The PDK used here is ASAP7 with modified .lib files: the timing, capacitance and power values were changed, while the .lef, .gds and wire RC files are unchanged. All results below are for the modified .lib, and differ from what the original PDK gives.

## config.mk

```make
export PLATFORM = asap7
export DESIGN_NAME = call_controller
export DESIGN_NICKNAME = d
export VERILOG_FILES = /design/src/rtl/call_controller.sv
export SDC_FILE = /design/constraint.sdc
export NUM_CORES = 1
export LEC_CHECK = 0
export BUFFER_PORTS_ARGS = -buffer_cell BUFx2_ASAP7_75t_R
export CAP_MARGIN = 20
export CORE_MARGIN = 1
export CORE_UTILIZATION = 50
export CORNER = TC
export CTS_BUF_LIST = BUFx8_ASAP7_75t_R
export DETAILED_ROUTE_END_ITERATION = 8
export MAX_ROUTING_LAYER = M5
export PLACE_DENSITY = 0.74
export SYNTH_ARGS = -nofsm -noshare
export SYNTH_HDL_FRONTEND = slang
export SYNTH_SLANG_ARGS = --single-unit
export TC_NLDM_LIB_FILES = /design/modified/asap7sc7p5t_AO_RVT_TT_nldm_211120.lib /design/modified/asap7sc7p5t_INVBUF_RVT_TT_nldm_220122.lib /design/modified/asap7sc7p5t_OA_RVT_TT_nldm_211120.lib /design/modified/asap7sc7p5t_SIMPLE_RVT_TT_nldm_211120.lib /design/modified/asap7sc7p5t_SEQ_RVT_TT_nldm_220123.lib
```

## constraint.sdc

```tcl
# times in ps, capacitances in fF
create_clock -name clk -period 990 [get_ports clk]
set_clock_uncertainty 15 [all_clocks]
set_input_delay 49.5 -clock clk [delete_from_list [all_inputs] [get_ports clk]]
set_output_delay 49.5 -clock clk [all_outputs]
set_load 1 [all_outputs]
```

## src/rtl/call_controller.sv

```systemverilog
// Call-control engine between the UI command port and the network packet layer.
// One call at a time; a single-entry transmit register holds outgoing signalling.
module call_controller #(
    parameter logic [7:0]  MY_ADDR      = 8'h01,
    parameter logic [15:0] RING_TIMEOUT = 16'd50000
) (
    input  logic       clk,
    input  logic       reset,
    input  logic       cmd_valid,
    input  logic [2:0] cmd,
    input  logic [7:0] cmd_addr,
    output logic       cmd_ready,
    output logic       net_tx_valid,
    output logic [2:0] net_tx_type,
    output logic [7:0] net_tx_dst,
    input  logic       net_tx_ready,
    input  logic       net_rx_valid,
    input  logic [2:0] net_rx_type,
    input  logic [7:0] net_rx_src,
    output logic       net_rx_ready,
    output logic       init,
    output logic       incoming_call,
    output logic [7:0] inc_address,
    output logic [2:0] call_state,
    output logic [7:0] peer_addr
);
    localparam logic [2:0] ST_IDLE     = 3'd0;
    localparam logic [2:0] ST_INCOMING = 3'd1;
    localparam logic [2:0] ST_OUTGOING = 3'd2;
    localparam logic [2:0] ST_BUSY     = 3'd3;
    localparam logic [2:0] ST_INIT     = 3'd5;

    localparam logic [2:0] MSG_INIT     = 3'd0;
    localparam logic [2:0] MSG_CALL_REQ = 3'd1;
    localparam logic [2:0] MSG_CALL_ACK = 3'd2;
    localparam logic [2:0] MSG_CALL_NAK = 3'd3;
    localparam logic [2:0] MSG_CALL_END = 3'd4;

    localparam logic [2:0] CMD_INIT   = 3'd0;
    localparam logic [2:0] CMD_CALL   = 3'd1;
    localparam logic [2:0] CMD_ACCEPT = 3'd2;
    localparam logic [2:0] CMD_REJECT = 3'd3;
    localparam logic [2:0] CMD_END    = 3'd4;

    localparam logic [7:0]  BCAST_ADDR = 8'hFF;
    localparam logic [15:0] TIMER_LAST = RING_TIMEOUT - 16'd1;

    logic [2:0]  state, state_n;
    logic [15:0] timer;
    logic        tx_pending;
    logic        rx_fire, cmd_fire, ringing, expired, from_peer;
    logic        init_n, load_tx, timer_clr;
    logic [7:0]  peer_n, inc_n, tx_dst_n;
    logic [2:0]  tx_type_n;

    assign net_tx_valid  = tx_pending;
    assign net_rx_ready  = ~tx_pending;
    assign cmd_ready     = ~tx_pending & ~net_rx_valid;
    assign rx_fire       = net_rx_valid & ~tx_pending;
    assign cmd_fire      = cmd_valid & cmd_ready;
    assign ringing       = (state == ST_INCOMING) || (state == ST_OUTGOING);
    assign expired       = ringing && (timer >= TIMER_LAST) && !tx_pending;
    assign from_peer     = (net_rx_src == peer_addr);
    assign incoming_call = (state == ST_INCOMING);
    assign call_state    = state;

    // Received messages outrank commands, which outrank ring expiry; one event per cycle.
    always_comb begin
        state_n   = state;
        init_n    = init;
        peer_n    = peer_addr;
        inc_n     = inc_address;
        load_tx   = 1'b0;
        tx_type_n = net_tx_type;
        tx_dst_n  = net_tx_dst;
        timer_clr = 1'b0;
        if (rx_fire) begin
            if (state == ST_INIT) begin
                if (net_rx_type == MSG_INIT) begin
                    init_n  = 1'b1;
                    state_n = ST_IDLE;
                end
            end else if (state == ST_IDLE) begin
                if (net_rx_type == MSG_CALL_REQ) begin
                    peer_n    = net_rx_src;
                    inc_n     = net_rx_src;
                    timer_clr = 1'b1;
                    state_n   = ST_INCOMING;
                end
            end else if (net_rx_type == MSG_CALL_REQ && !from_peer) begin
                load_tx   = 1'b1;
                tx_type_n = MSG_CALL_NAK;
                tx_dst_n  = net_rx_src;
            end else if (from_peer) begin
                case (state)
                    ST_INCOMING: if (net_rx_type == MSG_CALL_END) state_n = ST_IDLE;
                    ST_OUTGOING: begin
                        if (net_rx_type == MSG_CALL_ACK) state_n = ST_BUSY;
                        else if (net_rx_type == MSG_CALL_NAK) state_n = ST_IDLE;
                    end
                    ST_BUSY:     if (net_rx_type == MSG_CALL_END) state_n = ST_IDLE;
                    default:     ;
                endcase
            end
        end else if (cmd_fire) begin
            case (state)
                ST_INIT: if (cmd == CMD_INIT) begin
                    load_tx   = 1'b1;
                    tx_type_n = MSG_INIT;
                    tx_dst_n  = BCAST_ADDR;
                    init_n    = 1'b1;
                    state_n   = ST_IDLE;
                end
                ST_IDLE: if (cmd == CMD_CALL && cmd_addr != MY_ADDR && cmd_addr != BCAST_ADDR) begin
                    peer_n    = cmd_addr;
                    load_tx   = 1'b1;
                    tx_type_n = MSG_CALL_REQ;
                    tx_dst_n  = cmd_addr;
                    timer_clr = 1'b1;
                    state_n   = ST_OUTGOING;
                end
                ST_INCOMING: if (cmd == CMD_ACCEPT || cmd == CMD_REJECT) begin
                    load_tx   = 1'b1;
                    tx_type_n = (cmd == CMD_ACCEPT) ? MSG_CALL_ACK : MSG_CALL_NAK;
                    tx_dst_n  = peer_addr;
                    state_n   = (cmd == CMD_ACCEPT) ? ST_BUSY : ST_IDLE;
                end
                ST_OUTGOING, ST_BUSY: if (cmd == CMD_END) begin
                    load_tx   = 1'b1;
                    tx_type_n = MSG_CALL_END;
                    tx_dst_n  = peer_addr;
                    state_n   = ST_IDLE;
                end
                default: ;
            endcase
        end else if (expired) begin
            load_tx   = 1'b1;
            tx_type_n = (state == ST_INCOMING) ? MSG_CALL_NAK : MSG_CALL_END;
            tx_dst_n  = peer_addr;
            state_n   = ST_IDLE;
        end
    end

    always_ff @(posedge clk) begin
        if (reset) begin
            state       <= ST_INIT;
            init        <= 1'b0;
            peer_addr   <= 8'h00;
            inc_address <= 8'h00;
            tx_pending  <= 1'b0;
            net_tx_type <= 3'd0;
            net_tx_dst  <= 8'h00;
            timer       <= 16'd0;
        end else begin
            state       <= state_n;
            init        <= init_n;
            peer_addr   <= peer_n;
            inc_address <= inc_n;
            if (load_tx) begin
                tx_pending  <= 1'b1;
                net_tx_type <= tx_type_n;
                net_tx_dst  <= tx_dst_n;
            end else if (net_tx_ready) begin
                tx_pending <= 1'b0;
            end
            // Saturating ring timer so a long-blocked expiry cannot wrap and be lost.
            if (timer_clr)
                timer <= 16'd0;
            else if (ringing && timer != 16'hFFFF)
                timer <= timer + 16'd1;
        end
    end
endmodule

```

## asap7_excerpts/config.mk

```make
# Some lines of asap7/config.mk
# A value set with ?= is a default, which the design's own settings replace.
export DONT_USE_CELLS          = *x1p*_ASAP7* *xp*_ASAP7*
export DONT_USE_CELLS          += SDF* ICG*
export IO_PLACER_H             ?= M4
export IO_PLACER_V             ?= M5
export MIN_ROUTING_LAYER       ?= M2
export MIN_CLK_ROUTING_LAYER   ?= M4
export MAX_ROUTING_LAYER       ?= M7
```

## asap7_excerpts/tech.lef

```lef
# Some lines of asap7/lef/asap7_tech_1x_201209.lef
LAYER M2
  TYPE ROUTING ;
  DIRECTION HORIZONTAL ;
  WIDTH 0.018 ;
  PITCH 0.045 0.036 ;
END M2
LAYER M3
  TYPE ROUTING ;
  DIRECTION VERTICAL ;
  PITCH 0.036 ;
  WIDTH 0.018 ;
END M3
LAYER M4
  TYPE ROUTING ;
  DIRECTION HORIZONTAL ;
  PITCH 0.048 ;
  WIDTH 0.024 ;
END M4
LAYER M5
  TYPE ROUTING ;
  DIRECTION VERTICAL ;
  PITCH 0.048 ;
  WIDTH 0.024 ;
END M5
LAYER M6
  TYPE ROUTING ;
  DIRECTION HORIZONTAL ;
  PITCH 0.064 ;
  WIDTH 0.032 ;
END M6
LAYER M7
  TYPE ROUTING ;
  DIRECTION VERTICAL ;
  PITCH 0.064 ;
  WIDTH 0.032 ;
  TYPE ROUTING ;
  DIRECTION VERTICAL ;
END M7
# Some lines of asap7/lef/asap7sc7p5t_28_R_1x_220121a.lef
SITE asap7sc7p5t
  CLASS CORE ;
  SIZE 0.054 BY 0.270 ;
END asap7sc7p5t
```

## asap7_excerpts/setRC.tcl

```tcl
# Some lines of asap7/setRC.tcl
# Resistance in kohm and capacitance in fF, per um of wire. Final timing uses extracted values instead.
set_layer_rc -layer M2 -resistance 4.62311E-02 -capacitance 1.84542E-01
set_layer_rc -layer M3 -resistance 3.63251E-02 -capacitance 1.53955E-01
set_layer_rc -layer M4 -resistance 2.03083E-02 -capacitance 1.89434E-01
set_layer_rc -layer M5 -resistance 1.93005E-02 -capacitance 1.71593E-01
set_layer_rc -layer M6 -resistance 1.18619E-02 -capacitance 1.76146E-01
set_layer_rc -layer M7 -resistance 1.25311E-02 -capacitance 1.47030E-01
set_wire_rc -signal -resistance 3.23151E-02 -capacitance 1.73323E-01
set_wire_rc -clock -resistance 5.13971E-02 -capacitance 1.44549E-01
```

## asap7_excerpts/modified/cells.lib

```liberty
/* modified .lib: these are not the original PDK's values */
/* Excerpt of the modified library that the flow read. Cells: for some kinds of gate, the type with
   the most total area after synthesis of the first run. It also covers part of the worst setup path
   after layout of the first run. Delay tables are given for some arcs of that path, cut to the rows
   and columns near its slews and loads. The other tables are samples, cut to their first index
   points. All files have the units and conditions of the first. Other cells, attributes and tables
   are omitted. */
/* /design/modified/asap7sc7p5t_AO_RVT_TT_nldm_211120.lib (modified) */
library (asap7sc7p5t_AO_RVT_TT_nldm_211120) {
  delay_model : table_lookup;
  capacitive_load_unit (1,ff);
  leakage_power_unit : "1pW";
  time_unit : "1ps";
  voltage_unit : "1V";
  input_threshold_pct_fall : 50;
  input_threshold_pct_rise : 50;
  nom_voltage : 0.7;
  output_threshold_pct_fall : 50;
  output_threshold_pct_rise : 50;
  slew_lower_threshold_pct_fall : 10;
  slew_lower_threshold_pct_rise : 10;
  slew_upper_threshold_pct_fall : 90;
  slew_upper_threshold_pct_rise : 90;
  lu_table_template (delay_template_7x7_x1) {
    variable_1 : input_net_transition;
    variable_2 : total_output_net_capacitance;
  }
  cell (AO21x1_ASAP7_75t_R) {
    area : 0.08748;
    leakage_power () {
      value : 336.092;
    }
    pin (Y) {
      direction : output;
      function : "(A1 * A2) + (B)";
      timing () {
        related_pin : "A1";
        timing_sense : positive_unate;
        timing_type : combinational;
        cell_rise (delay_template_7x7_x1) {
          index_1 ("5, 10");
          index_2 ("0.72, 1.44");
          values ( \
            "24.9062, 29.7946", \
            "26.5611, 31.4472" \
          );
        }
      }
    }
    pin (A1) {
      direction : input;
      capacitance : 0.656109;
      rise_capacitance : 0.656109;
      fall_capacitance : 0.646025;
    }
    pin (A2) {
      direction : input;
      capacitance : 0.672624;
      rise_capacitance : 0.672624;
      fall_capacitance : 0.67214;
    }
    pin (B) {
      direction : input;
      capacitance : 0.67347;
      rise_capacitance : 0.666122;
      fall_capacitance : 0.67347;
    }
  }
}
/* /design/modified/asap7sc7p5t_INVBUF_RVT_TT_nldm_220122.lib (modified) */
library (asap7sc7p5t_INVBUF_RVT_TT_nldm_211120) {
  lu_table_template (delay_template_7x7_x1) {
    variable_1 : input_net_transition;
    variable_2 : total_output_net_capacitance;
  }
  cell (BUFx2_ASAP7_75t_R) {
    area : 0.0729;
    leakage_power () {
      value : 326.058;
    }
    pin (Y) {
      direction : output;
      function : "A";
      timing () {
        related_pin : "A";
        timing_sense : positive_unate;
        timing_type : combinational;
        cell_rise (delay_template_7x7_x1) {
          index_1 ("5, 10");
          index_2 ("1.44, 2.88, 5.76");
          values ( \
            "17.6533, 21.1095, 27.3377", \
            "19.5063, 22.89, 29.2323" \
          );
        }
      }
    }
    pin (A) {
      direction : input;
      capacitance : 0.646478;
      rise_capacitance : 0.646478;
      fall_capacitance : 0.646418;
    }
  }
  cell (INVx1_ASAP7_75t_R) {
    area : 0.04374;
    leakage_power () {
      value : 78.7846;
    }
    pin (Y) {
      direction : output;
      function : "!A";
      timing () {
        related_pin : "A";
        timing_sense : negative_unate;
        timing_type : combinational;
        cell_rise (delay_template_7x7_x1) {
          index_1 ("5, 10, 20");
          index_2 ("0.72, 1.44");
          values ( \
            "8.91022, 12.6952", \
            "11.2222, 14.9845", \
            "14.9552, 19.6965" \
          );
        }
      }
    }
    pin (A) {
      direction : input;
      capacitance : 0.595131;
      rise_capacitance : 0.595131;
      fall_capacitance : 0.594861;
    }
  }
}
/* /design/modified/asap7sc7p5t_OA_RVT_TT_nldm_211120.lib (modified) */
library (asap7sc7p5t_OA_RVT_TT_nldm_211120) {
  lu_table_template (delay_template_7x7_x1) {
    variable_1 : input_net_transition;
    variable_2 : total_output_net_capacitance;
  }
  power_lut_template (power_template_7x7_x1) {
    variable_1 : input_transition_time;
    variable_2 : total_output_net_capacitance;
  }
  cell (OA211x2_ASAP7_75t_R) {
    area : 0.11664;
    leakage_power () {
      value : 244.007;
    }
    pin (Y) {
      direction : output;
      function : "(A1 * B * C) + (A2 * B * C)";
      timing () {
        related_pin : "A1";
        timing_sense : positive_unate;
        timing_type : combinational;
        cell_rise (delay_template_7x7_x1) {
          index_1 ("5, 10");
          index_2 ("1.44, 2.88");
          values ( \
            "31.259, 36.2338", \
            "32.9333, 37.9142" \
          );
        }
      }
      internal_power () {
        related_pin : "C";
        when : "(!A1 * A2 * B)";
        rise_power (power_template_7x7_x1) {
          index_1 ("5, 10, 20");
          index_2 ("1.44, 2.88, 5.76");
          values ( \
            "0.151434, 0.156409, 0.162764", \
            "0.149848, 0.154934, 0.161726", \
            "0.148719, 0.153415, 0.159798" \
          );
        }
      }
    }
    pin (A1) {
      direction : input;
      capacitance : 0.497854;
      rise_capacitance : 0.492785;
      fall_capacitance : 0.497854;
    }
    pin (A2) {
      direction : input;
      capacitance : 0.527246;
      rise_capacitance : 0.526984;
      fall_capacitance : 0.527246;
    }
    pin (B) {
      direction : input;
      capacitance : 0.401688;
      rise_capacitance : 0.401688;
      fall_capacitance : 0.3953;
    }
    pin (C) {
      direction : input;
      capacitance : 0.412543;
      rise_capacitance : 0.412543;
      fall_capacitance : 0.403773;
    }
  }
}
/* /design/modified/asap7sc7p5t_SIMPLE_RVT_TT_nldm_211120.lib (modified) */
library (asap7sc7p5t_SIMPLE_RVT_TT_nldm_211120) {
  lu_table_template (delay_template_7x7_x1) {
    variable_1 : input_net_transition;
    variable_2 : total_output_net_capacitance;
  }
  power_lut_template (power_template_7x7_x1) {
    variable_1 : input_transition_time;
    variable_2 : total_output_net_capacitance;
  }
  cell (AND2x2_ASAP7_75t_R) {
    area : 0.08748;
    pin (Y) {
      direction : output;
      function : "(A * B)";
      timing () {
        related_pin : "B";
        timing_sense : positive_unate;
        timing_type : combinational;
        cell_fall (delay_template_7x7_x1) {
          index_1 ("20, 40");
          index_2 ("5.76, 11.52");
          values ( \
            "51.4544, 66.6253", \
            "61.7395, 77.0311" \
          );
        }
      }
    }
    pin (A) {
      direction : input;
      capacitance : 0.550992;
      rise_capacitance : 0.550992;
      fall_capacitance : 0.535917;
    }
    pin (B) {
      direction : input;
      capacitance : 0.600007;
      rise_capacitance : 0.599668;
      fall_capacitance : 0.600007;
    }
  }
  cell (AND3x1_ASAP7_75t_R) {
    area : 0.08748;
    leakage_power () {
      value : 247.87;
    }
    pin (Y) {
      direction : output;
      function : "(A * B * C)";
      timing () {
        related_pin : "A";
        timing_sense : positive_unate;
        timing_type : combinational;
        cell_rise (delay_template_7x7_x1) {
          index_1 ("40, 80, 160");
          index_2 ("0.72, 1.44, 2.88");
          values ( \
            "48.5727, 54.5878, 64.8542", \
            "58.9174, 64.9446, 75.2952", \
            "73.5201, 79.7632, 90.245" \
          );
        }
      }
      internal_power () {
        related_pin : "C";
        rise_power (power_template_7x7_x1) {
          index_1 ("5, 10, 20");
          index_2 ("0.72, 1.44, 2.88");
          values ( \
            "0.0711509, 0.0742546, 0.0775905", \
            "0.0688111, 0.0717726, 0.0751285", \
            "0.0653618, 0.0680487, 0.0697157" \
          );
        }
      }
    }
    pin (A) {
      direction : input;
      capacitance : 0.672321;
      rise_capacitance : 0.671576;
      fall_capacitance : 0.672321;
    }
    pin (B) {
      direction : input;
      capacitance : 0.630437;
      rise_capacitance : 0.630437;
      fall_capacitance : 0.616855;
    }
    pin (C) {
      direction : input;
      capacitance : 0.629611;
      rise_capacitance : 0.629611;
      fall_capacitance : 0.614776;
    }
  }
  cell (AND3x2_ASAP7_75t_R) {
    area : 0.10206;
    pin (Y) {
      direction : output;
      function : "(A * B * C)";
      timing () {
        related_pin : "B";
        timing_sense : positive_unate;
        timing_type : combinational;
        cell_rise (delay_template_7x7_x1) {
          index_1 ("80, 160");
          index_2 ("11.52, 23.04");
          values ( \
            "105.039, 141.661", \
            "121.131, 157.955" \
          );
        }
      }
    }
    pin (A) {
      direction : input;
      capacitance : 0.673122;
      rise_capacitance : 0.671649;
      fall_capacitance : 0.673122;
    }
    pin (B) {
      direction : input;
      capacitance : 0.627918;
      rise_capacitance : 0.627918;
      fall_capacitance : 0.614881;
    }
    pin (C) {
      direction : input;
      capacitance : 0.66589;
      rise_capacitance : 0.66589;
      fall_capacitance : 0.651927;
    }
  }
  cell (AND4x1_ASAP7_75t_R) {
    area : 0.10206;
    pin (Y) {
      direction : output;
      function : "(A * B * C * D)";
      timing () {
        related_pin : "D";
        timing_sense : positive_unate;
        timing_type : combinational;
        cell_fall (delay_template_7x7_x1) {
          index_1 ("40, 80, 160");
          index_2 ("1.44, 2.88");
          values ( \
            "47.3765, 55.2723", \
            "60.1932, 68.2108", \
            "77.6632, 86.0941" \
          );
        }
      }
    }
    pin (A) {
      direction : input;
      capacitance : 0.677867;
      rise_capacitance : 0.676548;
      fall_capacitance : 0.677867;
    }
    pin (B) {
      direction : input;
      capacitance : 0.629874;
      rise_capacitance : 0.629874;
      fall_capacitance : 0.616933;
    }
    pin (C) {
      direction : input;
      capacitance : 0.626207;
      rise_capacitance : 0.626207;
      fall_capacitance : 0.611143;
    }
    pin (D) {
      direction : input;
      capacitance : 0.647268;
      rise_capacitance : 0.647268;
      fall_capacitance : 0.632474;
    }
  }
  cell (NAND2x1_ASAP7_75t_R) {
    area : 0.08748;
    leakage_power () {
      value : 239.037;
    }
    pin (Y) {
      direction : output;
      function : "(!A) + (!B)";
      timing () {
        related_pin : "A";
        timing_sense : negative_unate;
        timing_type : combinational;
        cell_rise (delay_template_7x7_x1) {
          index_1 ("20, 40, 80");
          index_2 ("5.76, 11.52");
          values ( \
            "59.8556, 97.7471", \
            "72.5779, 110.052", \
            "96.8559, 135.501" \
          );
        }
      }
    }
    pin (A) {
      direction : input;
      capacitance : 1.18822;
      rise_capacitance : 1.18822;
      fall_capacitance : 1.14477;
    }
    pin (B) {
      direction : input;
      capacitance : 1.1884;
      rise_capacitance : 1.18661;
      fall_capacitance : 1.1884;
    }
  }
  cell (NOR2x1_ASAP7_75t_R) {
    area : 0.08748;
    leakage_power () {
      value : 159.202;
    }
    pin (Y) {
      direction : output;
      function : "(!A * !B)";
      timing () {
        related_pin : "A";
        timing_sense : negative_unate;
        timing_type : combinational;
        cell_rise (delay_template_7x7_x1) {
          index_1 ("5, 10, 20");
          index_2 ("0.72, 1.44");
          values ( \
            "15.2887, 19.9104", \
            "17.7655, 22.4238", \
            "21.6981, 26.8815" \
          );
        }
      }
    }
    pin (A) {
      direction : input;
      capacitance : 1.21165;
      rise_capacitance : 1.16613;
      fall_capacitance : 1.21165;
    }
    pin (B) {
      direction : input;
      capacitance : 1.23079;
      rise_capacitance : 1.23079;
      fall_capacitance : 1.2278;
    }
  }
  cell (OR3x1_ASAP7_75t_R) {
    area : 0.08748;
    leakage_power () {
      value : 150.155;
    }
    pin (Y) {
      direction : output;
      function : "(A) + (B) + (C)";
      timing () {
        related_pin : "A";
        timing_sense : positive_unate;
        timing_type : combinational;
        cell_rise (delay_template_7x7_x1) {
          index_1 ("5, 10, 20");
          index_2 ("0.72, 1.44");
          values ( \
            "14.236, 17.5105", \
            "16.029, 19.2973", \
            "19.1053, 22.3815" \
          );
        }
      }
    }
    pin (A) {
      direction : input;
      capacitance : 0.561934;
      rise_capacitance : 0.561934;
      fall_capacitance : 0.559941;
    }
    pin (B) {
      direction : input;
      capacitance : 0.525409;
      rise_capacitance : 0.514656;
      fall_capacitance : 0.525409;
    }
    pin (C) {
      direction : input;
      capacitance : 0.525681;
      rise_capacitance : 0.513924;
      fall_capacitance : 0.525681;
    }
  }
  cell (XNOR2x2_ASAP7_75t_R) {
    area : 0.16038;
    leakage_power () {
      value : 409.209;
    }
    pin (Y) {
      direction : output;
      function : "(A * B) + (!A * !B)";
      timing () {
        related_pin : "A";
        timing_sense : positive_unate;
        timing_type : combinational;
        when : "B";
        cell_rise (delay_template_7x7_x1) {
          index_1 ("5, 10");
          index_2 ("1.44, 2.88");
          values ( \
            "25.6957, 30.0322", \
            "27.0505, 31.3865" \
          );
        }
      }
    }
    pin (A) {
      direction : input;
      capacitance : 1.30336;
      rise_capacitance : 1.29765;
      fall_capacitance : 1.30336;
    }
    pin (B) {
      direction : input;
      capacitance : 1.26007;
      rise_capacitance : 1.26007;
      fall_capacitance : 1.11993;
    }
  }
}
/* /design/modified/asap7sc7p5t_SEQ_RVT_TT_nldm_220123.lib (modified) */
library (asap7sc7p5t_SEQ_RVT_TT_nldm_220123) {
  lu_table_template (delay_template_7x7) {
    variable_1 : input_net_transition;
    variable_2 : total_output_net_capacitance;
  }
  power_lut_template (passive_power_template_7x1) {
    variable_1 : input_transition_time;
  }
  cell (DFFHQNx1_ASAP7_75t_R) {
    area : 0.2916;
    leakage_power () {
      value : 464.069;
    }
    pin (QN) {
      direction : output;
      function : "IQN";
      timing () {
        related_pin : "CLK";
        timing_sense : non_unate;
        timing_type : rising_edge;
        cell_fall (delay_template_7x7) {
          index_1 ("20, 40");
          index_2 ("5.76, 11.52, 23.04");
          values ( \
            "69.5095, 88.2862, 123.015", \
            "74.6327, 93.4233, 128.143" \
          );
        }
      }
    }
    pin (CLK) {
      direction : input;
      capacitance : 0.602915;
      rise_capacitance : 0.602573;
      fall_capacitance : 0.602915;
      internal_power () {
        when : "(!D * !QN)";
        fall_power (passive_power_template_7x1) {
          index_1 ("5, 10");
          values ( \
            "0.625482, 0.621741" \
          );
        }
      }
    }
    pin (D) {
      direction : input;
      capacitance : 0.709704;
      rise_capacitance : 0.709704;
      fall_capacitance : 0.705747;
    }
    ff (IQN,IQNN) {
      clocked_on : "CLK";
      next_state : "!D";
    }
  }
}
```

Results with the modified .lib:
## Word-level counts from Yosys, hierarchy flattened

Index checks and enable logic that the tools add are counted.

| storage, ports and cells | value |
|---|---|
| register bits | 48 |
| bits of input ports | 27 |
| output and inout port bits | 35 |
| logic and storage cells | 150 |

| cells by class | value |
|---|---|
| $add $sub $neg | 1 |
| $lt $le $gt $ge | 1 |
| equality and inequality tests | 35 |
| muxes and demuxes | 73 |
| bitwise gates (word level) | 6 |
| reduce and logical (&&, ||, !) cells | 26 |

Operators by type and width:

| operator | count |
|---|---|
| $mux 8 | 16 |
| $mux 3 | 26 |
| $pmux 8 s4 | 1 |
| $mux 1 | 25 |
| $pmux 3 s4 | 2 |
| $eq 3x2->1 const B | 6 |
| $add 16x1->16 const B | 1 |
| $ge 16x16->1 const B | 1 |
| $ne 16x16->1 const B | 1 |
| $ne 4x3->1 const B | 4 |
| $reduce_and 13->1 | 1 |
| $ne 5x2->1 const B | 2 |
| $reduce_and 10->1 | 1 |
| $eq 3x1->1 const B | 3 |
| $eq 3x3->1 const B | 3 |
| $logic_not 3->1 | 3 |
| $ne 3x2->1 const B | 3 |
| $eq 8x8->1 | 1 |
| $ne 4x4->1 const B | 2 |
| $ne 8x1->1 const B | 1 |
| $ne 8x8->1 const B | 1 |
| $reduce_and 4->1 | 2 |
| $reduce_bool 2->1 | 4 |
| $logic_and 1x1->1 | 6 |
| 15 further kinds | 26 |

## Logic depth before layout (Yosys ltp)

Gate-level depths: netlist of the first run.

| depth | value |
|---|---|
| word-level depth | 9 |
| mapped depth | 9 |
| mapped depth without buffers | 7 |

## Worst setup path after synthesis of the first run

No wires, ideal clock.

| timing | value |
|---|---|
| kind | register to register |
| from | register tx_pending, in the netlist net_tx_valid |
| to | register net_tx_dst[1] |
| setup time | 18.8 ps |
| data arrival time | 385.5 ps |
| required time | 956.2 ps |
| path slack | 570.8 ps |
| cell stages (with the launch flop) | 8 |
| path buffers | 1 |
| period minus slack after synthesis | 419.2 ps |
| cell sequence | DFFHQNx1 -> AND4x1 -> AND3x4 -> AO32x1 -> AOI221x1 -> BUFx6f -> NAND2x1 -> OA211x2 |

| between the ends | value |
|---|---|
| word-level cells in the longest chain between the ends | 6 |
| elaborated cells between the ends (all ways) | 21 |
| those cells by class | eq/ne: 8; mux: 5; bitwise: 4; reduce/logical: 4 |

Ends and longest elaborated chain:

| item | line | text |
|---|---|---|
| from (decl) | 50 | `logic tx_pending;` |
| from (signal assigned) | 150 | `tx_pending <= 1'b0;` |
| from (signal assigned) | 160 | `tx_pending <= 1'b1;` |
| from (signal assigned) | 164 | `tx_pending <= 1'b0;` |
| $not 1->1 / $logic_not 1->1 (equally long branches) | 58, 59, 62 |  |
| $and 1x1->1 / $logic_and 1x1->1 (equally long branches) | 58, 62 |  |
| $and 1x1->1 / $mux 1 (equally long branches) | 60, 136 |  |
| $mux 1 | 105 | `end else if (cmd_fire) begin` |
| $mux 1 | 77 | `if (rx_fire) begin` |
| $reduce_and 10->1 (no line) | - |  |
| to (signal assigned) | 162 | `net_tx_dst <= tx_dst_n;` |
| to (decl) | 15 | `output logic [7:0] net_tx_dst,` |

Parallel ways exist; a longest one is shown, timed or not.
A chain may end at the register's enable or synchronous reset.

## Final worst setup path of the first run

| timing | value |
|---|---|
| from | register tx_pending, in the netlist net_tx_valid |
| to | register timer[7] |

| between the ends | value |
|---|---|
| word-level cells in the longest chain between the ends | 6 |
| elaborated cells between the ends (all ways) | 7 |
| those cells by class | mux: 2; bitwise: 4; reduce/logical: 1 |

Ends and longest elaborated chain:

| item | line | text |
|---|---|---|
| $not 1->1 (*) | 58, 59 |  |
| $and 1x1->1 | 58 | `assign cmd_ready = ~tx_pending & ~net_rx_valid;` |
| $and 1x1->1 | 60 | `assign cmd_fire = cmd_valid & cmd_ready;` |
| $mux 1 | 105 |  |
| $mux 1 (*) | 77 |  |
| $reduce_or 2->1 (no line) (*) | - |  |
| to (signal assigned) | 170 | `timer <= timer + 16'd1;` |
| to (decl) | 49 | `logic [15:0] timer;` |

Every way passes the cells marked *; elsewhere a longest branch is shown, timed or not.

## Use of the excerpt's cells after synthesis of the first run

Cells by type:

| cell | count | area (µm²) |
|---|---|---|
| DFFHQNx1 | 48 | 13.997 |
| OA211x2 | 28 | 3.266 |
| AND3x1 | 26 | 2.274 |
| NAND2x1 | 25 | 2.187 |
| AO21x1 | 23 | 2.012 |
| INVx1 | 41 | 1.793 |
| OR3x1 | 16 | 1.400 |
| XNOR2x2 | 8 | 1.283 |
| AND2x2 | 13 | 1.137 |
| NOR2x1 | 12 | 1.050 |
| BUFx2 | 13 | 0.948 |
| AND4x1 | 4 | 0.408 |
| AND3x2 | 2 | 0.204 |
| other types (19) | 91 | 11.066 |
| total | 350 | 43.026 |

## Cell delays on the worst setup path of the routed design of the first run

Extracted parasitics: loads include the wires, and delays are computed at the effective capacitance, not at the whole load.

| start of the path | value |
|---|---|
| kind | register to register |
| launch clock arrival | 51.7 ps |

Arcs:

| cell | arc | edge in and out | wire delay to the input (ps) | input slew (ps) | fanout | load capacitance (fF) | arc delay (ps) |
|---|---|---|---|---|---|---|---|
| DFFHQNx1 | CLK -> QN | rise -> fall | 0.0 | 20.1 | 17 | 13.09 | 92.3 |
| AND4x1 | D -> Y | fall -> fall | 1.3 | 95.5 | 2 | 1.84 | 65.8 |
| AND2x2 | B -> Y | fall -> fall | 0.2 | 28.0 | 11 | 9.44 | 64.8 |
| NAND2x1 | A -> Y | fall -> rise | 0.8 | 60.8 | 9 | 6.13 | 87.5 |
| AND3x2 | B -> Y | rise -> rise | 0.5 | 135.0 | 16 | 12.39 | 117.7 |
| AND3x1 | A -> Y | rise -> rise | 2.1 | 102.3 | 1 | 0.95 | 64.9 |

| end of the path | value |
|---|---|
| data arrival time | 549.6 ps |
| required time | 1013.9 ps |
| path slack | 464.3 ps |

Results with the modified .lib:
==> results.json, run 1 <==
{
  "clock_latency_ps": 53,
  "setup-violations-final": 0,
  "cp_max_fo": 17,
  "slew_headroom_pct": 44.6,
  "crit_family": "simple AND/OR/NAND/NOR gates",
  "ys_seq_area_share_pct": 32.5,
  "vias_per_cell": 7.14,
  "drc": 0,
  "wl_per_cell_um": 1.94,
  "seqPwrFrac_pct": 51.3,
  "synth.most_common_cell": "DFFHQNx1",
  "p_leak_nw": 94.2,
  "synth_area_leader_cell": "DFFHQNx1",
  "clkPwrFrac_pct": 29.8,
  "cts_tree": "done",
  "area_growth_pct": 14.0,
  "worstPathArrival_ps": 550,
  "post_cts_resized": 0,
  "min_path_type": "in -> reg",
  "grt_pass1_wl_um": 1440,
  "period_minus_slack_ps": 526,
  "worst_pin_slew_ps": 177,
  "synthesis.area_um2": 43.0,
  "ir_worst_vdd_mv": 1.13,
  "finalHoldViolations": 0,
  "placed_cell_area_um2": 48.0,
  "cp_slowest_cell": "AND3x2",
  "power_frac_comb_pct": 19.0,
  "timing.rr.start": "net_tx_valid",
  "fp.dieW_um": 11.3,
  "synth_common_cells": "48 x DFFHQNx1, 41 x INVx1, 28 x OA211x2, 26 x AND3x1, 25 x NAND2x1",
  "routed_wirelength_um": 916,
  "start_util_pct": 50.8,
  "drtIter0Drc": 97,
  "rows": 34,
  "ctsHoldBuffers": 0,
  "grt_max_degree": 28,
  "synth.area.top_cells": "DFFHQNx1 33%, OA211x2 7.6%, AND3x1 5.3%, NAND2x1 5.1%, AO21x1 4.7%",
  "synth_area_per_cell_um2": 0.123,
  "critPathKind": "reg -> reg",
  "maxCapViolCount": 0,
  "cts_root_buf": "BUFx8",
  "ant_nets": 0,
  "setup_tns_ps": 0,
  "synth-simple-area-share_pct": 27.9,
  "crit_path_start": "net_tx_valid",
  "first_pass_iters": 5,
  "diodes": 0,
  "design.die.area_um2": 127,
  "p_int_w": 0.0000919,
  "synth_compound_area_share_pct": 25.7,
  "vias": 3362,
  "fin_util_pct": 57.8,
  "cts_htree_levels": 2,
  "switchingPower_w": 0.0000402,
  "netlist.area_leader.share_pct": 32.5,
  "async_flop_share_pct": 0,
  "place_hpwl_um": 699,
  "grt_use_total_pct": 11.6,
  "num-nets-final": 429,
  "syn_nets": 377,
  "clock-sinks": 48,
  "drt-m2-wl_um": 332,
  "p_per_area_mw_per_mm2": 2700,
  "outcome": "completed",
  "final.period_utilization_pct": 53.1,
  "switching_share_pct": 30.4,
  "required_ps": 1014,
  "synth_comb_area_leader": "simple AND/OR/NAND/NOR gates",
  "pin_count": 62,
  "endpoint_kind": "register",
  "core_region_area_um2": 84.8,
  "ys_warn_count": 1,
  "critPathMaxStageDelay_ps": 118,
  "synth_fa_ha_area_share_pct": 0,
  "synth_cells": 350,
  "report.final.slew_viol_count": 0,
  "worstPathCellList": "AND4x1, AND2x2, NAND2x1, AND3x2, AND3x1",
  "grt_pass1_vias": 3068,
  "highest_layer": "M5",
  "overflow": 0,
  "wl_m4_um": 98,
  "fmax_mhz": 1900,
  "holdCritStartpoint": "net_tx_ready",
  "portBuffers": 61,
  "gp_congestion": 0.629,
  "path_clk_slew_ps": 20,
  "ys_ff_latch": 48,
  "rsz0062_at_grt": "false",
  "critPathBufInv": 0,
  "num-fill-cells": 490,
  "cts-buffers-inserted": 5,
  "die_height_um": 11.3,
  "wl_m3_um": 448,
  "start_kind": "register",
  "clk_path_buf_depth": 2,
  "layout-drive-gt1-share_pct": 36.7,
  "fin_area_um2": 49.0,
  "ys_types": 32,
  "synth_ff_type": "DFFHQNx1",
  "cts_setup_buffers": 0,
  "yosys.area_share.xor_xnor_pct": 5.25
}
## power by group through the flow
stage | registers (W) | logic (W) | clock network, W
floorplan | 0.0000690 | 0.0000204 | 0
global placement | 0.0000703 | 0.0000247 | 0
detailed placement | 0.0000703 | 0.0000248 | 0
CTS | 0.0000678 | 0.0000250 | 0.0000394
global route | 0.0000679 | 0.0000263 | 0.0000413
finish | 0.0000678 | 0.0000251 | 0.0000394
## stage by stage
stage          setup WS, ps  total power [W]  hold WS, ps  std cells
2_1_floorplan           571        0.0000894         41.7        350
3_3_place_gp            478        0.0000951         43.0        463
3_5_place_dp            469        0.0000952         44.0        463
4_1_cts                 469         0.000132         24.1        471
5_1_grt                 451         0.000136         24.8        471
6_report                464         0.000132         25.0        471
## worst register-to-register path, stage by stage (launching register included)
cell	delay, ps
DFFHQNx1	92
AND4x1	67
AND2x2	65
NAND2x1	88
AND3x2	118
AND3x1	67
## cell families (layout without fill, tap and decap cells)
group                     after synthesis  in the layout
DFF                                    48             48
and+or+nand+nor                       128            128
AOI/OAI and AO/OA                      98             98
buffers and inverters                  62            115
xor gates and xnor gates               14             14
## placed cells by master (no fill, tap or decap), types with 2 or more instances in the layout
| cell | n |
|---|---|
| OR2x2 | 7 |
| AND4x1 | 4 |
| BUFx3 | 3 |
| INVx3 | 2 |
| AO221x1 | 8 |
| OR4x1 | 13 |
| BUFx2 | 61 |
| AND3x1 | 26 |
| XOR2x2 | 5 |
| OAI21x1 | 16 |
| NOR2x1 | 12 |
| NAND2x1 | 25 |
| AOI21x1 | 9 |
| DFFHQNx1 | 48 |
| AND2x2 | 13 |
| OA211x2 | 28 |
| OR3x1 | 16 |
| BUFx8 | 5 |
| AO21x1 | 23 |
| INVx4 | 2 |
| OR5x1 | 4 |
| AO32x1 | 5 |
| INVx1 | 42 |
| OA21x2 | 7 |
| NAND2x2 | 4 |
| AND3x2 | 2 |
| XNOR2x2 | 8 |
## final cells by class
class / count / area, um2 / share of cell area, %
clock inverters: 3 / 0.204 / 0.416
multi-input cells: 240 / 25.3 / 51.6
inverters: 43 / 1.95 / 3.98
repair buffers: 64 / 4.71 / 9.60
well taps: 68 / 1.98 / 4.04
clock buffers: 5 / 0.875 / 1.78
flip-flops and latches: 48 / 14.0 / 28.5
## path summary, 6_finish.rpt
path             endpoint  slack [ps]  cells past startpoint
max reg2reg      timer[7]         464                      5
min          net_tx_valid          25                      3
max              timer[7]         464                      5
min reg2reg          init          44                      1
## layer usage
metal | global-route usage [%] | up-vias
M7 | - | -
M6 | - | 0
M5 | 2.51 | 0
M4 | 2.68 | 46
M3 | 17.6 | 225
M2 | 20.6 | 1755
M1 | - | 1336
## state kept, by name (all words and copies together) (netlist names)
| name | count |
|---|---|
| call_state | 3 |
| inc_address | 8 |
| init | 1 |
| net_tx_dst | 8 |
| net_tx_type | 3 |
| net_tx_valid | 1 |
| peer_addr | 8 |
| timer | 16 |
Power figures use the tool's default switching activity.
==> run 2: changes to the inputs <==
--- a/config.mk
+++ b/config.mk
@@ -5,6 +5,7 @@
 export SDC_FILE = /design/constraint.sdc
 export NUM_CORES = 1
 export LEC_CHECK = 0
+export ABC_AREA = 1
 export BUFFER_PORTS_ARGS = -buffer_cell BUFx2_ASAP7_75t_R
 export CAP_MARGIN = 20
 export CORE_MARGIN = 1
@@ -13,7 +14,7 @@
 export CTS_BUF_LIST = BUFx8_ASAP7_75t_R
 export DETAILED_ROUTE_END_ITERATION = 8
 export MAX_ROUTING_LAYER = M5
-export PLACE_DENSITY = 0.74
+export PLACE_DENSITY = 0.76
 export SYNTH_ARGS = -nofsm -noshare
 export SYNTH_HDL_FRONTEND = slang
 export SYNTH_SLANG_ARGS = --single-unit
==> constraint.sdc (replaced) <==
# times in ps, capacitances in fF
create_clock -name clk -period 440 [get_ports clk]
set_clock_uncertainty 15 [all_clocks]
set_input_delay 22 -clock clk [delete_from_list [all_inputs] [get_ports clk]]
set_output_delay 22 -clock clk [all_outputs]
set_load 1 [all_outputs]
Results with the modified .lib:
==> run 2 against run 1 <==
Global-route usage grew 0.11 points. Sequential share of layout area down 5.0 points. Wire length up 17%. Core utilization grew 1.2 points. Final cell count grew 29%. Worst setup slack got worse by 450 ps. Sequential power rose by 120%. Design area up 21%. First-iteration DRC count decreased by 25%. Die area is 16% higher. Critical path depth increased by 4. Critical endpoint is now net_tx_dst[1]. Highest routed layer unchanged.
==> results.json, run 2 <==
{
  "outcome": "completed",
  "period_minus_slack_ps": 428,
  "cts_setup_buffers": 0,
  "whs_path_depth": 2,
  "rsz0062_at_grt": "false",
  "switchingPower_w": 0.000104,
  "die_height_um": 12.2,
  "synth_area_leader_cell": "DFFHQNx1",
  "core_region_area_um2": 101,
  "synth_common_cells": "82 x INVx1, 48 x DFFHQNx1, 41 x OR3x1, 39 x OAI21x1, 32 x AOI21x1",
  "clock-sinks": 48,
  "vias": 3994,
  "critPathMaxStageDelay_ps": 73,
  "synth_cells": 459,
  "synth.most_common_cell": "INVx1",
  "setup-violations-final": 0,
  "rows": 37,
  "path_clk_slew_ps": 21,
  "clock_latency_ps": 54,
  "r2r_slack_ps": 12,
  "cts_htree_levels": 2,
  "worst_pin_slew_ps": 106,
  "worstPathArrival_ps": 450,
  "switching_share_pct": 33.1,
  "fp.dieW_um": 12.2,
  "timing.rr.start": "net_tx_valid",
  "overflow": 0,
  "cts_root_buf": "BUFx8",
  "diodes": 0,
  "critPathBufInv": 3,
  "critPathKind": "reg -> reg",
  "syn_nets": 486,
  "synthesis.area_um2": 51.7,
  "drtIter0Drc": 73,
  "ys_seq_area_share_pct": 27.1,
  "worstPathCellList": "INVx4, OR3x2, BUFx3, INVx3, NAND2x2, NAND3x1, AO21x1, OAI21x1, AOI21x1",
  "first_pass_iters": 4,
  "ys_warn_count": 1,
  "grt_pass1_vias": 3730,
  "dp_cells": 591,
  "fmax_mhz": 2340,
  "drc": 0,
  "hold_end": "call_state[1]",
  "cts-buffers-inserted": 5,
  "place_hpwl_um": 861,
  "synth.area.top_cells": "DFFHQNx1 27%, OAI21x1 8.8%, AOI21x1 7.2%, INVx1 6.9%, OR3x1 6.9%",
  "maxCapViolCount": 0,
  "netlist.area_leader.share_pct": 27.1,
  "ant_nets": 0,
  "grt_use_total_pct": 11.7,
  "largest_register": "timer",
  "holdCritStartpoint": "reset",
  "fin_util_pct": 59.0,
  "num-nets-final": 559,
  "post_cts_resized": 0,
  "grt_max_degree": 23,
  "power_frac_comb_pct": 23.9,
  "synth_area_per_cell_um2": 0.113,
  "final_common_cell": "INVx1",
  "ir_worst_vdd_mv": 1.89,
  "portBuffers": 61,
  "slew_headroom_pct": 66.9,
  "start_util_pct": 51.2,
  "p_int_w": 0.000210,
  "finalHoldViolations": 0,
  "cp_slowest_cell": "DFFHQNx1",
  "synth_ff_type": "DFFHQNx1",
  "p_leak_nw": 117,
  "ys_ff_latch": 48,
  "wl_per_cell_um": 1.77,
  "endpoint_kind": "register",
  "layoutNonFillerInstCount": 606,
  "required_ps": 462,
  "area_growth_pct": 15.2,
  "async_flop_share_pct": 0,
  "routed_wirelength_um": 1070,
  "crit_family": "simple AND/OR/NAND/NOR gates",
  "ys_types": 33,
  "p_per_area_mw_per_mm2": 5270,
  "final.period_utilization_pct": 97.3,
  "timing.rr.end": "net_tx_dst[1]",
  "cts_tree": "done",
  "seqPwrFrac_pct": 47.5,
  "clk_path_buf_depth": 2,
  "vias_per_cell": 6.59,
  "setup_tns_ps": 0,
  "report.final.slew_viol_count": 0,
  "pin_count": 62,
  "gp_congestion": 0.621,
  "largest_register_ff_count": 16,
  "design.die.area_um2": 148,
  "clkPwrFrac_pct": 28.6,
  "min_path_type": "in -> reg",
  "start_kind": "register",
  "reg2regPathDepth": 9,
  "layout-drive-gt1-share_pct": 35.3,
  "layout_common_cells": "82 x INVx1, 69 x BUFx2, 48 x DFFHQNx1",
  "cp_max_fo": 11,
  "grt_pass1_wl_um": 1750
}
-- run 2: cell count changes in the layout (fill, tap and decap cells not counted), sizes merged, moves of 7 or more --
cell / before / now
OAI21: 16 / 39
OR3: 16 / 44
AOI21: 9 / 32
NAND2: 29 / 17
OA211: 28 / 11
INV: 46 / 93
OR2: 7 / 18
AO221: 8 / 1
NOR2: 12 / 23
AND3: 29 / 14
BUF: 69 / 95
-- run 2: power by group through the flow --
stage / combinational (W) / sequential (W) / clock [W]
floorplan: 0.0000572 / 0.000155 / 0
global placement: 0.0000730 / 0.000155 / 0
detailed placement: 0.0000735 / 0.000155 / 0
CTS: 0.0000747 / 0.000149 / 0.0000909
global route: 0.0000788 / 0.000149 / 0.0000943
finish: 0.0000749 / 0.000149 / 0.0000897
-- run 2: repair_timing --
| item | 4_1_cts | 5_1_grt |
|---|---|---|
| hold endpoints to repair | 7 | 1 |
| setup endpoints to repair | 0 | 0 |
| hold buffers | 7 | 1 |
-- run 2: final cells by class --
cell class / count / area, um2
repair buffers: 90 / 6.93
flip-flops and latches: 48 / 14.0
well taps: 74 / 2.16
clock buffers: 5 / 0.875
inverters: 91 / 4.27
multi-input cells: 296 / 31.1
fillers: 562 / 41.4
clock inverters: 2 / 0.175
-- run 2: worst max-delay path by stage --
stage / cells past startpoint / slack (ps) / end / start
6_report: 9 / 12 / net_tx_dst[1] / net_tx_valid
5_1_grt: 9 / 2 / net_tx_dst[1] / timer[0]
4_1_cts: 9 / 17 / net_tx_dst[1] / net_tx_valid
3_5_place_dp: 9 / 25 / net_tx_dst[1] / net_tx_valid
3_3_place_gp: 9 / 33 / net_tx_dst[4] / timer[0]
2_1_floorplan: 10 / 53 / peer_addr[5] / call_state[1]
-- run 2: cell families after synthesis --
family | count (synthesis) | synth area share (%)
compound gates | 126 | 26.9
xor+xnor | 19 | 5.90
buf+inv | 115 | 12.7
simple gates | 151 | 27.4
flops | 48 | 27.1
-- run 2: metal layers --
metal  GRT usage [%]  vias to the layer above  routed length [um]
M4              2.31                       36                 104
M1                 -                     1645                   -
M2              23.0                     2058                 454
M3              16.3                      255                 485
M7                 -                        -                   0
M6                 -                        0                   0
M5              2.31                        0                  27
-- run 2: metrics by stage --
stage          setup slack (ps)  total power, W  area [um2]  hold WS, ps
6_report                   12.0        0.000314        59.5         6.81
5_1_grt                    2.02        0.000322        59.5         10.8
4_1_cts                    16.6        0.000315        59.4       0.0685
3_5_place_dp               24.9        0.000229        57.9         56.1
3_3_place_gp               33.3        0.000228        57.9         55.1
2_1_floorplan              53.1        0.000212        51.7         33.6
==> run 3: changes to the inputs <==
--- a/config.mk
+++ b/config.mk
@@ -5,7 +5,6 @@
 export SDC_FILE = /design/constraint.sdc
 export NUM_CORES = 1
 export LEC_CHECK = 0
-export ABC_AREA = 1
 export BUFFER_PORTS_ARGS = -buffer_cell BUFx2_ASAP7_75t_R
 export CAP_MARGIN = 20
 export CORE_MARGIN = 1
@@ -14,7 +13,7 @@
 export CTS_BUF_LIST = BUFx8_ASAP7_75t_R
 export DETAILED_ROUTE_END_ITERATION = 8
 export MAX_ROUTING_LAYER = M5
-export PLACE_DENSITY = 0.76
+export PLACE_DENSITY = 0.77
 export SYNTH_ARGS = -nofsm -noshare
 export SYNTH_HDL_FRONTEND = slang
 export SYNTH_SLANG_ARGS = --single-unit
Results with the modified .lib:
==> run 3 against run 2 <==
Global-route usage fell by 0.23 points. Critical path depth rose by 1. Maximum frequency fell by 0.82%. Combinational power fell by 12%. Sequential share of layout area rose by 3.2 points. Critical endpoint is now net_tx_valid. Non-clock buffer count rose by 5. Largest power group unchanged. Worst setup slack got worse by 3.6 ps. Via count fell by 11%.
==> results.json, run 3 (synthesized netlist as in run 1, its figures left out) <==
{
  "r2r_slack_ps": 8,
  "worstPathArrival_ps": 455,
  "area_growth_pct": 21.8,
  "finalHoldViolations": 0,
  "first_pass_iters": 4,
  "final_common_cell": "BUFx2",
  "wl_m4_um": 91,
  "num-nets-final": 460,
  "largest_register": "timer",
  "diodes": 0,
  "wl_m3_um": 452,
  "worst_pin_slew_ps": 103,
  "period_minus_slack_ps": 432,
  "pin_count": 62,
  "use_m3_pct": 17.7,
  "multiInputGateArea_um2": 25.5,
  "vias_per_cell": 7.08,
  "busiest_layer": "M2",
  "design.die.area_um2": 127,
  "layout-drive-gt1-share_pct": 42.6,
  "clock_latency_ps": 53,
  "largest_register_ff_count": 16,
  "num-fill-cells": 438,
  "grt_use_total_pct": 11.5,
  "place_hpwl_um": 697,
  "cts-buffers-inserted": 5,
  "cts_root_buf": "BUFx8",
  "portBuffers": 61,
  "cts_tree": "done",
  "routed_wirelength_um": 933,
  "drt-m2-wl_um": 352,
  "fmax_mhz": 2320,
  "wl_per_cell_um": 1.86,
  "endpoint_kind": "register",
  "layout_common_cells": "68 x BUFx2, 46 x DFFHQNx1, 40 x INVx1",
  "start_util_pct": 50.8,
  "report.final.slew_viol_count": 0,
  "grt_pass1_vias": 3223,
  "fp.dieW_um": 11.3,
  "core_region_area_um2": 84.8,
  "slew_headroom_pct": 67.8,
  "clk_path_buf_depth": 2,
  "final.period_utilization_pct": 98.1,
  "fin_util_pct": 61.8,
  "p_leak_nw": 109,
  "outcome": "completed",
  "seqCellArea_um2": 14.0,
  "setup_tns_ps": 0,
  "required_ps": 464,
  "grtUsagem2_pct": 20.4,
  "ant_nets": 0,
  "maxCapViolCount": 0,
  "vias": 3555,
  "die_height_um": 11.3,
  "grt_max_degree": 28,
  "cp_max_fo": 6,
  "p_per_area_mw_per_mm2": 5890,
  "grt_pass1_wl_um": 1470,
  "rows": 34,
  "ir_worst_vdd_mv": 2.42,
  "path_clk_slew_ps": 21,
  "drc": 0,
  "clock-sinks": 48,
  "cts_htree_levels": 2,
  "grt_util_m4_pct": 2.42,
  "min_path_type": "in -> reg",
  "setup-violations-final": 0,
  "timing.hold.ws_ps": 2.34,
  "start_kind": "register",
  "critPathKind": "reg -> reg",
  "overflow": 0,
  "gp_congestion": 0.676,
  "drtIter0Drc": 94
}
-- run 3: layer usage --
metal  share of wire, %  vias up
M4                  9.8       53
M3                   48      233
M6                    0        0
M7                    0        -
M1                    -     1399
M2                   38     1870
M5                  4.0        0
-- run 3: area by class of cell --
cell class / instances / area share (%)
repair buffers: 95 / 14.4
well taps: 68 / 3.78
multi-input cells: 240 / 48.6
inverters: 43 / 3.81
flip-flops and latches: 48 / 26.8
clock buffers: 5 / 1.67
clock inverters: 3 / 0.918
-- run 3: worst paths after layout --
path                            depth (start not counted)           from        endpoint
worst min-delay path                                    2  net_rx_src[2]  inc_address[2]
worst max register to register                         10  call_state[0]    net_tx_valid
worst min register to register                          1           init            init
worst max-delay path                                   10  call_state[0]    net_tx_valid
-- run 3: power by group --
group | total, W | leakage [nW] | internal (W) | switching (W)
clock network | 0.0000924 | 3.32 | 0.0000387 | 0.0000537
logic | 0.0000656 | 83.8 | 0.0000283 | 0.0000373
registers | 0.000151 | 21.5 | 0.000147 | 0.00000424
total | 0.000309 | 109 | 0.000214 | 0.0000952
-- run 3: repair_timing --
action	CTS	global route
gates resized for setup	0	14
setup endpoints to repair	0	9
hold buffers	6	0
setup buffers	0	10
hold endpoints to repair	10	0
-- run 3: worst max-delay path: stages (launching register included) --
cell	delay [ps]
DFFHQNx2	70
BUFx6f	29
INVx4	14
AND3x1	39
AO32x1	41
AO32x1	51
AOI221x1	40
BUFx3	40
BUFx5	32
OA21x2	27
NOR2x1	17
-- run 3: through the flow --
stage / worst slack [ps] / total power (W) / instances / cell area (um2)
detailed placement: 9.02 / 0.000217 / 475 / 49.1
finish: 8.41 / 0.000309 / 502 / 52.4
CTS: 6.02 / 0.000305 / 489 / 50.9
global route: -1.45 / 0.000316 / 502 / 52.4
global placement: 16.3 / 0.000216 / 475 / 49.1
floorplan: 20.8 / 0.000201 / 350 / 43.0
